<file path="src/rtl/clk_mon_pkg.sv">
// Shared types and helpers for the divided-clock monitor: FSM encoding,
// period-count log2 and counter saturation value.
package clk_mon_pkg;

  typedef enum logic [1:0] {
    ST_IDLE = 2'd0,
    ST_ARM  = 2'd1,
    ST_MEAS = 2'd2,
    ST_DONE = 2'd3
  } state_e;

  // floor(log2(n)); NUM_PER is a power of two so this is exact
  function automatic int unsigned log2_num(input int unsigned n);
    int unsigned r;
    r = 0;
    for (int unsigned i = 1; i < 32; i++) begin
      if ((n >> i) != 0) r = i;
    end
    return r;
  endfunction

  // all-ones value of a w-bit counter
  function automatic int unsigned cnt_sat(input int unsigned w);
    return (32'd1 << w) - 32'd1;
  endfunction

endpackage

</file>
<file path="src/rtl/sync_edge.sv">
// Two-flop synchronizer for an asynchronous level plus registered
// single-cycle rise/fall pulses; both pulses see identical latency.
module sync_edge (
  input  logic iclk,
  input  logic rst,
  input  logic async_in,
  output logic rise,
  output logic fall
);

  logic meta_q, meta_d;
  logic sync_q, sync_d;
  logic prev_q, prev_d;
  logic rise_q, rise_d;
  logic fall_q, fall_d;

  always_comb begin
    meta_d = async_in;
    sync_d = meta_q;
    prev_d = sync_q;
    rise_d = sync_q & ~prev_q;
    fall_d = ~sync_q & prev_q;
  end

  always_ff @(posedge iclk) begin
    if (rst) begin
      meta_q <= 1'b0;
      sync_q <= 1'b0;
      prev_q <= 1'b0;
      rise_q <= 1'b0;
      fall_q <= 1'b0;
    end else begin
      meta_q <= meta_d;
      sync_q <= sync_d;
      prev_q <= prev_d;
      rise_q <= rise_d;
      fall_q <= fall_d;
    end
  end

  assign rise = rise_q;
  assign fall = fall_q;

endmodule

</file>
<file path="src/rtl/clk_div_mon.sv">
// Measures average period and high time of a divided clock over NUM_PER
// periods in the iclk domain and flags ratio, duty and stuck-clock faults.
module clk_div_mon
  import clk_mon_pkg::*;
#(
  parameter int unsigned CNT_W   = 8,
  parameter int unsigned NUM_PER = 4
) (
  input  logic             iclk,
  input  logic             rst,
  input  logic             clk_in,
  input  logic             start,
  input  logic [CNT_W-1:0] exp_per,
  input  logic [CNT_W-1:0] exp_high,
  input  logic [3:0]       tol,
  output logic             busy,
  output logic             done,
  output logic [CNT_W-1:0] per_avg,
  output logic [CNT_W-1:0] high_avg,
  output logic             err_per,
  output logic             err_high,
  output logic             timeout
);

  localparam int unsigned     LOG2_NUM = log2_num(NUM_PER);
  localparam int unsigned     SUM_W    = CNT_W + LOG2_NUM;
  localparam int unsigned     IDX_W    = (LOG2_NUM > 0) ? LOG2_NUM : 1;
  localparam logic [CNT_W-1:0] SAT      = CNT_W'(cnt_sat(CNT_W));
  localparam logic [IDX_W-1:0] LAST_IDX = IDX_W'(NUM_PER - 1);

  logic rise, fall;

  sync_edge u_sync_edge (
    .iclk     (iclk),
    .rst      (rst),
    .async_in (clk_in),
    .rise     (rise),
    .fall     (fall)
  );

  state_e           state_q, state_d;
  logic [CNT_W-1:0] per_cnt_q, per_cnt_d;
  logic [CNT_W-1:0] high_cnt_q, high_cnt_d;
  logic             high_run_q, high_run_d;
  logic [SUM_W-1:0] per_sum_q, per_sum_d;
  logic [SUM_W-1:0] high_sum_q, high_sum_d;
  logic [IDX_W-1:0] idx_q, idx_d;
  logic             busy_q, busy_d;
  logic             done_q, done_d;
  logic [CNT_W-1:0] per_avg_q, per_avg_d;
  logic [CNT_W-1:0] high_avg_q, high_avg_d;
  logic             err_per_q, err_per_d;
  logic             err_high_q, err_high_d;
  logic             timeout_q, timeout_d;

  logic [SUM_W-1:0] per_sum_nx, high_sum_nx;
  logic [CNT_W-1:0] per_avg_nx, high_avg_nx;

  function automatic logic out_of_tol(input logic [CNT_W-1:0] a,
                                      input logic [CNT_W-1:0] b,
                                      input logic [3:0]       t);
    logic [CNT_W-1:0] diff;
    diff = (a >= b) ? (a - b) : (b - a);
    return 32'(diff) > 32'(t);
  endfunction

  always_comb begin
    per_sum_nx  = per_sum_q + SUM_W'(per_cnt_q);
    high_sum_nx = high_sum_q + SUM_W'(high_cnt_q);
    per_avg_nx  = CNT_W'(per_sum_nx >> LOG2_NUM);
    high_avg_nx = CNT_W'(high_sum_nx >> LOG2_NUM);
  end

  // next-state and datapath
  always_comb begin
    state_d    = state_q;
    per_cnt_d  = per_cnt_q;
    high_cnt_d = high_cnt_q;
    high_run_d = high_run_q;
    per_sum_d  = per_sum_q;
    high_sum_d = high_sum_q;
    idx_d      = idx_q;
    per_avg_d  = per_avg_q;
    high_avg_d = high_avg_q;
    err_per_d  = err_per_q;
    err_high_d = err_high_q;
    timeout_d  = timeout_q;

    case (state_q)
      ST_IDLE: begin
        if (start) begin
          state_d    = ST_ARM;
          per_cnt_d  = CNT_W'(1);
          high_cnt_d = CNT_W'(1);
          high_run_d = 1'b0;
          per_sum_d  = '0;
          high_sum_d = '0;
          idx_d      = '0;
          err_per_d  = 1'b0;
          err_high_d = 1'b0;
          timeout_d  = 1'b0;
        end
      end
      ST_ARM, ST_MEAS: begin
        if (rise) begin
          state_d    = ST_MEAS;
          per_cnt_d  = CNT_W'(1);
          high_cnt_d = CNT_W'(1);
          high_run_d = 1'b1;
          if (state_q == ST_MEAS) begin
            per_sum_d  = per_sum_nx;
            high_sum_d = high_sum_nx;
            idx_d      = idx_q + IDX_W'(1);
            if (idx_q == LAST_IDX) begin
              state_d    = ST_DONE;
              per_avg_d  = per_avg_nx;
              high_avg_d = high_avg_nx;
              err_per_d  = out_of_tol(per_avg_nx, exp_per, tol);
              err_high_d = out_of_tol(high_avg_nx, exp_high, tol);
            end
          end
        end else if (per_cnt_q == SAT) begin
          // period counter always dominates the high counter, so it alone catches a stuck input
          state_d    = ST_DONE;
          per_avg_d  = '1;
          high_avg_d = '1;
          err_per_d  = 1'b1;
          err_high_d = 1'b1;
          timeout_d  = 1'b1;
        end else begin
          per_cnt_d = per_cnt_q + CNT_W'(1);
          if (high_run_q && !fall) high_cnt_d = high_cnt_q + CNT_W'(1);
          if (fall) high_run_d = 1'b0;
        end
      end
      ST_DONE: state_d = ST_IDLE;
      default: state_d = ST_IDLE;
    endcase

    done_d = (state_d == ST_DONE);
    busy_d = (state_d != ST_IDLE);
  end

  always_ff @(posedge iclk) begin
    if (rst) begin
      state_q    <= ST_IDLE;
      per_cnt_q  <= '0;
      high_cnt_q <= '0;
      high_run_q <= 1'b0;
      per_sum_q  <= '0;
      high_sum_q <= '0;
      idx_q      <= '0;
      busy_q     <= 1'b0;
      done_q     <= 1'b0;
      per_avg_q  <= '0;
      high_avg_q <= '0;
      err_per_q  <= 1'b0;
      err_high_q <= 1'b0;
      timeout_q  <= 1'b0;
    end else begin
      state_q    <= state_d;
      per_cnt_q  <= per_cnt_d;
      high_cnt_q <= high_cnt_d;
      high_run_q <= high_run_d;
      per_sum_q  <= per_sum_d;
      high_sum_q <= high_sum_d;
      idx_q      <= idx_d;
      busy_q     <= busy_d;
      done_q     <= done_d;
      per_avg_q  <= per_avg_d;
      high_avg_q <= high_avg_d;
      err_per_q  <= err_per_d;
      err_high_q <= err_high_d;
      timeout_q  <= timeout_d;
    end
  end

  assign busy     = busy_q;
  assign done     = done_q;
  assign per_avg  = per_avg_q;
  assign high_avg = high_avg_q;
  assign err_per  = err_per_q;
  assign err_high = err_high_q;
  assign timeout  = timeout_q;

endmodule

</file>
<file path="config.mk">
export PLATFORM = asap7
export DESIGN_NAME = clk_div_mon
export DESIGN_NICKNAME = d
export VERILOG_FILES = /design/src/rtl/clk_mon_pkg.sv /design/src/rtl/sync_edge.sv /design/src/rtl/clk_div_mon.sv
export SDC_FILE = /design/constraint.sdc
export NUM_CORES = 1
export LEC_CHECK = 0
export CELL_PAD_IN_SITES_DETAIL_PLACEMENT = 1
export CELL_PAD_IN_SITES_GLOBAL_PLACEMENT = 2
export CORE_MARGIN = 2
export CORE_UTILIZATION = 46
export CORNER = TC
export DETAILED_ROUTE_END_ITERATION = 10
export DONT_BUFFER_PORTS = 1
export GPL_ROUTABILITY_DRIVEN = 0
export PLACE_DENSITY_LB_ADDON = 0.1
export SKIP_LAST_GASP = 1
export SLEW_MARGIN = 25
export SYNTH_ARGS = -nofsm -noshare
export SYNTH_HDL_FRONTEND = slang
export SYNTH_SLANG_ARGS = --single-unit
</file>
<file path="constraint.sdc">
# times in ps, capacitances in fF
create_clock -name iclk -period 1130 [get_ports iclk]
set_input_delay 113 -clock iclk [delete_from_list [all_inputs] [get_ports iclk]]
set_output_delay 113 -clock iclk [all_outputs]
set_load 5 [all_outputs]
</file>
# Word-level counts from Yosys, hierarchy flattened

Cells that the tools add are included.

Register bits after elaboration: 67
Bits of input ports: 24
Output and inout port bits: 21
Word-level logic and storage cells: 119

$add $sub $neg: 9
$lt $le $gt $ge: 4
Eq/ne operators: 19
Mux-type cells: 50
Bitwise operators: 4
Reductions and logical operators: 14

Operators by type and width:

| kind                | count |
|---|---|
| $mux 8              | 15 |
| $mux 10             | 5 |
| $pmux 10 s2         | 2 |
| $pmux 8 s2          | 2 |
| $sub 8x8->8         | 4 |
| $add 10x8->10       | 2 |
| $reduce_and 4->1    | 5 |
| $add 8x1->8 const B | 2 |
| $ge 8x8->1          | 2 |
| $gt 8x4->1          | 2 |
| $mux 1              | 14 |
| $mux 2              | 6 |
| $ne 2x2->1 const B  | 6 |
| $ne 3x2->1 const B  | 3 |
| $eq 2x2->1 const B  | 4 |
| $eq 8x8->1 const B  | 1 |
| $pmux 1 s2          | 4 |
| $ne 3x3->1 const B  | 2 |
| $pmux 2 s3          | 1 |
| $reduce_bool 2->1   | 3 |
| $reduce_and 5->1    | 1 |
| $pmux 2 s2          | 1 |
| $ne 3x1->1 const B  | 1 |
| $reduce_and 3->1    | 1 |
| 9 further kinds     | 11 |

# Logic depth before layout (Yosys ltp)

Gate-level depths: netlist of run 1.

Depth in word-level cells: 8
Mapped depth: 18
Depth with buffers taken out: 16

# By module

From an unflattened synthesis of run 1, not the netlist that was laid out.

Cell total of the unflattened synthesis: 647
Area, all modules: 79.126 um^2

By module, submodules not included:

| module      | instances | cells an instance | area each (um^2) | seq. area each (um^2) |
|---|---|---|---|---|
| clk_div_mon | 1         | 633               | 76.910           | 18.079 |
| sync_edge   | 1         | 14                | 2.216            | 1.458 |

# Least setup slack after synthesis of run 1

OpenSTA, ideal clock, no wires.

Kind: flip-flop to flip-flop
Start point: register per_cnt_q[0]
End point: register err_per_q, in the netlist err_per
Library setup time: 20.4 ps
Arrival time: 554.7 ps
Required time: 1,109.6 ps
Setup slack: 554.9 ps
Cell stages (with the launch flop): 18
Path buffers: 1
Period minus slack after synthesis: 575.1 ps
Cell sequence: DFFHQNx1 -> BUFx2 -> NOR2x1 -> FAx1 -> XNOR2x2 -> XNOR2x2 -> AND2x2 -> INVx1 -> FAx1 -> MAJx2 -> MAJx2 -> OR5x1 -> NAND2x2 -> AOI21x1 -> XNOR2x2 -> AO211x2 -> OA31x2 -> AO221x1

Cells in the longest elaborated chain, start to end: 8
Elaborated cells between the ends (all ways): 13
Classes of those cells: add/sub: 3; order compare: 2; eq/ne: 2; mux: 5; reduce/logical: 1

Ends and longest elaborated chain:

| what                                             | line               | RTL |
|---|---|---|
| start, declared                                  | clk_div_mon.sv:42  | `logic [CNT_W-1:0] per_cnt_q, per_cnt_d;` |
| start signal, assigned                           | clk_div_mon.sv:162 | `per_cnt_q <= per_cnt_d;` |
| $add 10x8->10                                    | clk_div_mon.sv:68  | `per_sum_nx = per_sum_q + SUM_W'(per_cnt_q);` |
| $sub 8x8->8 / $ge 8x8->1 (equally long branches) | clk_div_mon.sv:63  | `diff = (a >= b) ? (a - b) : (b - a);` |
| $mux 8                                           | clk_div_mon.sv:63  |  |
| $gt 8x4->1                                       | clk_div_mon.sv:64  | `return 32'(diff) > 32'(t);` |
| $mux 1                                           | clk_div_mon.sv:114 | `if (idx_q == LAST_IDX) begin` |
| $mux 1                                           | clk_div_mon.sv:110 | `if (state_q == ST_MEAS) begin` |
| $mux 1                                           | clk_div_mon.sv:105 | `if (rise) begin` |
| $pmux 1 s2                                       | clk_div_mon.sv:89  | `case (state_q)` |
| end signal, assigned                             | clk_div_mon.sv:172 | `err_per_q <= err_per_d;` |
| end, declared                                    | clk_div_mon.sv:52  | `logic err_per_q, err_per_d;` |

Parallel ways exist; a longest one is shown, timed or not. The select of a mux whose other input is x is not followed.
A chain may end at the register's enable or synchronous reset.

# Final worst setup path of run 1

Same ends and word-level chain as after synthesis.

==> flow_summary.toml, run 1 <==
[hold_path]
hp-class = "input port to flip-flop"

[clock_tree]
cts_sinks = 67
cts_made_buffers = 9
clock_path_buffers = 2
cts_tree = "done"
cts_max_level = 3
root_buffer = "BUFx4"
clk_pin_slew_ps = 25
hold_buffers = 0
post_cts_resize_count = 0
clkLatencyLatePin_ps = 65
cts_setup_buffers = 0

[detailed_routing]
wl_m2_um = 697
drcViolationCount = 0
num_vias = 5300
wl_m3_um = 778
ant_nets = 0
drt-pass1-iter-count = 3
routed_wl_um = 1650
wl_per_cell_um = 2.41
vias_per_cell = 7.77
top_layer = "M5"
m4RoutedLength_um = 116
drt_iter0_drc = 145

[status]
status = "complete, no violations"

[finish]
drive_gt1_share_pct = 37.1
syn2layout_area_growth_pct = 1.98
layout_commonest_cell = "INVx1"
fin_nets = 613
multi_input_area_um2 = 50.7
fillers = 1087
final_cell_mix = "INVx1, DFFHQNx1, XNOR2x2, OA21x2, AND2x2"
num_antenna_cells = 0
seqCellArea_um2 = 19.5

[worst_setup_path]
cp_max_fo = 9
required_ps = 1181
critPathArrivalTime_ps = 662
cp-end-kind = "flip-flop"
r2r_setup_slack_ps = 519
startpoint_type = "flip-flop"
crit_type = "flip-flop to flip-flop"

[pwr]
power.density_nw_per_um2 = 1910
peakVddDrop_mv = 0.637
p_leak_nw = 70.9

[logic_synthesis]
async_flop_share_pct = 0
syn-num-nets = 638
yosysUniqueCellTypes = 43
synthCells = 608
syn_avg_cell_area_um2 = 0.127
synth_area_um2 = 77.1
ys.flop_type = "DFFHQNx1"
yosysSeqAreaShare_pct = 25.3
yosysWarnings = 1
ys_ff_latch = 67

[floorplanning]
core_um2 = 163
die_area_um2 = 287
ios = 45
rows = 47
die_h_um = 16.9
dieWidth_um = 16.9
initial_core_util_pct = 47.3

[placed_design]
port_buffers = 0
hpwl_um = 1250

[timing]
hold_violations = 0
clock_skew_ps = 4.88
final_max_slew_viol_count = 0
hold_slack_ps = 48.1
fin_crit_sh_pct = 54.0
tns_ps = 0
max_slew_margin_pct = 54.6
period_needed_ps = 611
tightestPinTransition_ps = 145
rsz0062_at_grt = "false"
clock.fmax_mhz = 1640
setup_viol_count_final = 0

[grt]
grt_pass1_wl_um = 2590
grt_max_degree = 28
grt_overflow = 0
grt_pass1_vias = 5075
track_usage_pct = 6.98

[run]
cap_violations = 0
-- final cells by class --
cell class | count | share of cell area [%]
multi-input combinational | 425 | 64.4
sequential | 67 | 24.8
inverter | 78 | 4.34
tap | 94 | 3.48
clock buffer | 12 | 2.13
clock inverter | 4 | 0.426
timing repair buffer | 2 | 0.371
-- logic make-up (layout without fill, tap and decap cells) --
| family | count (synthesis) | count (layout) | synth area share, % |
|---|---|---|---|
| AOI/OAI and AO/OA | 171 | 171 | 28.2 |
| xor gates and xnor gates | 52 | 52 | 11.0 |
| adders and majority gates | 34 | 34 | 6.35 |
| buffers and inverters | 116 | 96 | 8.98 |
| DFF | 67 | 67 | 25.3 |
| and+or+nand+nor | 168 | 168 | 20.2 |
-- layer usage --
metal,vias up,global-route usage [%]
M7,-,0
M6,0,0
M5,0,2.11
M4,40,1.99
M3,218,13.5
M2,2991,16.3
M1,2051,-
-- worst paths after layout --
| kind | endpoint | cells past startpoint | start |
|---|---|---|---|
| setup reg to reg | err_per | 16 | per_cnt_q[0] |
| hold / removal | u_sync_edge.meta_q | 1 | clk_in |
| hold reg to reg | u_sync_edge.prev_d | 1 | u_sync_edge.meta_q |
| setup / recovery | err_per | 16 | per_cnt_q[0] |
-- through the flow --
step | total power [mW] | worst slack, ps | cell area, um2 | cells | utilization (%)
2_1_floorplan | 0.0945 | 555 | 77.1 | 608 | -
3_3_place_gp | 0.0947 | 527 | 76.4 | 664 | 46.8
3_5_place_dp | 0.0949 | 517 | 76.4 | 664 | 46.8
4_1_cts | 0.151 | 518 | 78.4 | 680 | 48.1
5_1_grt | 0.155 | 493 | 78.7 | 682 | 48.2
6_report | 0.150 | 519 | 78.7 | 682 | 48.2
-- synthesized netlist by cell type, types with 13 or more instances --
cell | instances | area [um2]
INVx1 | 78 | 3.41
DFFHQNx1 | 67 | 19.5
XNOR2x2 | 34 | 5.45
OA21x2 | 30 | 3.06
AND2x2 | 29 | 2.54
MAJx2 | 28 | 3.67
AO21x1 | 26 | 2.27
OR2x2 | 24 | 2.10
OR3x1 | 24 | 2.10
NAND2x1 | 23 | 2.01
AO221x1 | 21 | 3.06
BUFx2 | 21 | 1.53
OA211x2 | 20 | 2.33
NOR2x1 | 19 | 1.66
OAI22x1 | 19 | 2.77
AND3x1 | 17 | 1.49
OAI21x1 | 14 | 1.63
AOI21x1 | 13 | 1.52
-- state kept, by name (all words and copies together) (netlist names), 2 cells and up --
register	count
per_cnt_q	8
high_cnt_q	8
idx_q	2
per_sum_q	10
per_avg	8
high_avg	8
state_q	2
high_sum_q	10
-- power by group --
| group | switching (mW) | internal (mW) |
|---|---|---|
| clock | 0.0284 | 0.0301 |
| sequential | 0.00198 | 0.0709 |
| combinational | 0.00977 | 0.00915 |
| total | 0.0402 | 0.110 |
-- worst max-delay path: stages (launching register included) --
cell	delay, ps
DFFHQNx1	87
NOR2x1	30
FAx1	38
XNOR2x2	35
XNOR2x2	40
AND2x2	24
INVx1	17
FAx1	28
MAJx2	38
MAJx2	30
OR5x1	66
NAND2x2	35
AOI21x1	21
XNOR2x2	34
AO211x2	27
OA31x2	27
AO221x1	19
No activity file was read; power rests on OpenSTA's default activity.
==> inputs of run 2 (changes only) <==
--- a/config.mk
+++ b/config.mk
@@ -8,7 +8,7 @@
 export CELL_PAD_IN_SITES_DETAIL_PLACEMENT = 1
 export CELL_PAD_IN_SITES_GLOBAL_PLACEMENT = 2
 export CORE_MARGIN = 2
-export CORE_UTILIZATION = 46
+export CORE_UTILIZATION = 38
 export CORNER = TC
 export DETAILED_ROUTE_END_ITERATION = 10
 export DONT_BUFFER_PORTS = 1
==> constraint.sdc (replaced) <==
# times in ps, capacitances in fF
create_clock -name iclk -period 500 [get_ports iclk]
set_input_delay 50 -clock iclk [delete_from_list [all_inputs] [get_ports iclk]]
set_output_delay 50 -clock iclk [all_outputs]
set_load 5 [all_outputs]
==> flow_summary.toml, run 2 (synthesized netlist as in run 1, its figures left out) <==
[floorplanning]
die_area_um2 = 333
ios = 45
die_h_um = 18.2
rows = 52
core_um2 = 199
dieWidth_um = 18.2
initial_core_util_pct = 38.8

[finish]
top_regs = "high_sum_q: 10 flops, per_sum_q: 10 flops"
fillers = 1268
stdcell_area_um2 = 87.1
num_antenna_cells = 0
fin_nets = 709
final_cell_mix = "BUFx3, INVx1, DFFHQNx1, XNOR2x2, OA21x2"
layout_commonest_cell = "BUFx3"
drive_gt1_share_pct = 46.3
syn2layout_area_growth_pct = 12.9

[worst_setup_path]
startpoint_type = "flip-flop"
crit_type = "flip-flop to flip-flop"
cp_max_fo = 8
required_ps = 561
cp-end-kind = "flip-flop"
critPathArrivalTime_ps = 585

[grt]
grt_pass1_vias = 5376
grt_max_degree = 25
grt_overflow = 0
track_usage_pct = 6.47
grt_pass1_wl_um = 2810

[timing]
rsz0062_at_grt = "true"
max_slew_margin_pct = 44.5
tightestPinTransition_ps = 177
final_max_slew_viol_count = 0
fin_crit_sh_pct = 105
setup_viol_count_final = 2
hold_slack_ps = 17.6
layout_setup_ws_ps = -24.5
clock.fmax_mhz = 1910
hold_violations = 0
clock_skew_ps = 5.02
period_needed_ps = 524

[detailed_routing]
routed_wl_um = 1800
ant_nets = 0
vias_per_cell = 7.19
drt_iter0_drc = 115
num_vias = 5664
drt-pass1-iter-count = 4
drcViolationCount = 0
wl_per_cell_um = 2.29

[status]
violations = "setup timing"
status = "finished, violations left"

[clock_tree]
clkLatencyLatePin_ps = 65
clock_path_buffers = 2
root_buffer = "BUFx4"
cts_sinks = 67
cts_made_buffers = 9
cts_tree = "done"
clk_pin_slew_ps = 23
cts_max_level = 3

[pwr]
p_leak_nw = 88.3
power.density_nw_per_um2 = 3800
peakVddDrop_mv = 1.42

[placed_design]
port_buffers = 0
hpwl_um = 1420
postPlaceCellArea_um2 = 84.9

[run]
cap_violations = 0

[hold_path]
hp-class = "input port to flip-flop"
## run 2: layout make-up
cell class / count / area [um2] / share of cell area (%)
clock inverters: 5 / 0.423 / 0.486
flip-flops and latches: 67 / 19.5 / 22.4
multi-input cells: 425 / 50.8 / 58.4
repair buffers: 98 / 8.59 / 9.86
clock buffers: 11 / 1.24 / 1.42
inverters: 78 / 3.44 / 3.95
well taps: 104 / 3.03 / 3.48
## run 2: power breakdown
part	leakage, nW	internal [mW]	switching, mW	total [mW]
Combinational	71.6	0.0253	0.0267	0.0521
Sequential	14.7	0.160	0.00256	0.163
Clock	2.00	0.0493	0.0665	0.116
Total	88.3	0.235	0.0957	0.331
## run 2: worst paths after layout
path / cells past startpoint / startpoint / slack, ps / to
setup / recovery: 15 / per_sum_q[0] / -24 / err_per
hold / removal: 3 / start / 18 / idx_q[0]
setup reg to reg: 15 / per_sum_q[0] / -24 / err_per
hold reg to reg: 1 / u_sync_edge.meta_q / 50 / u_sync_edge.prev_d
## run 2: layer usage
layer | routed length (um) | global-route usage (%) | up-vias
M1 | - | - | 2247
M2 | 809 | 15.6 | 3187
M3 | 813 | 12.1 | 187
M4 | 124 | 2.06 | 43
M5 | 54 | 1.74 | 0
M6 | 0 | 0 | 0
M7 | 0 | 0 | -
## run 2: worst max-delay path, stage by stage (launching register included)
cell and delay, ps:
DFFHQNx1 59, NOR2x1 19, FAx1 27, MAJx2 37, OA211x2 39, OR2x2 28, OA211x2 38, OR4x2 43
OR5x1 64, NAND2x2 32, BUFx3 25, NAND3x1 10, AO31x2 22, AO211x2 23, OA31x2 23, AO221x1 31
## run 2: repair_timing
item	in CTS	in global routing
gates resized for setup	3	0
setup buffers	0	2
endpoints found under the setup margin	2	2
pin swaps	7	6
hold endpoints to repair	26	0
hold buffers	3	0
## run 2: stage by stage
stage	instances	TNS [ps]	power (mW)	util [%]	setup slack [ps]
detailed placement	767	-64.6	0.220	42.7	-33.3
finish	788	-46.9	0.331	43.8	-24.5
global route	788	-82.7	0.342	43.8	-44.3
CTS	786	-50.5	0.334	43.7	-26.1
global placement	767	-48.9	0.219	42.7	-27.8
floorplan	608	-98.1	0.214	-	-49.6
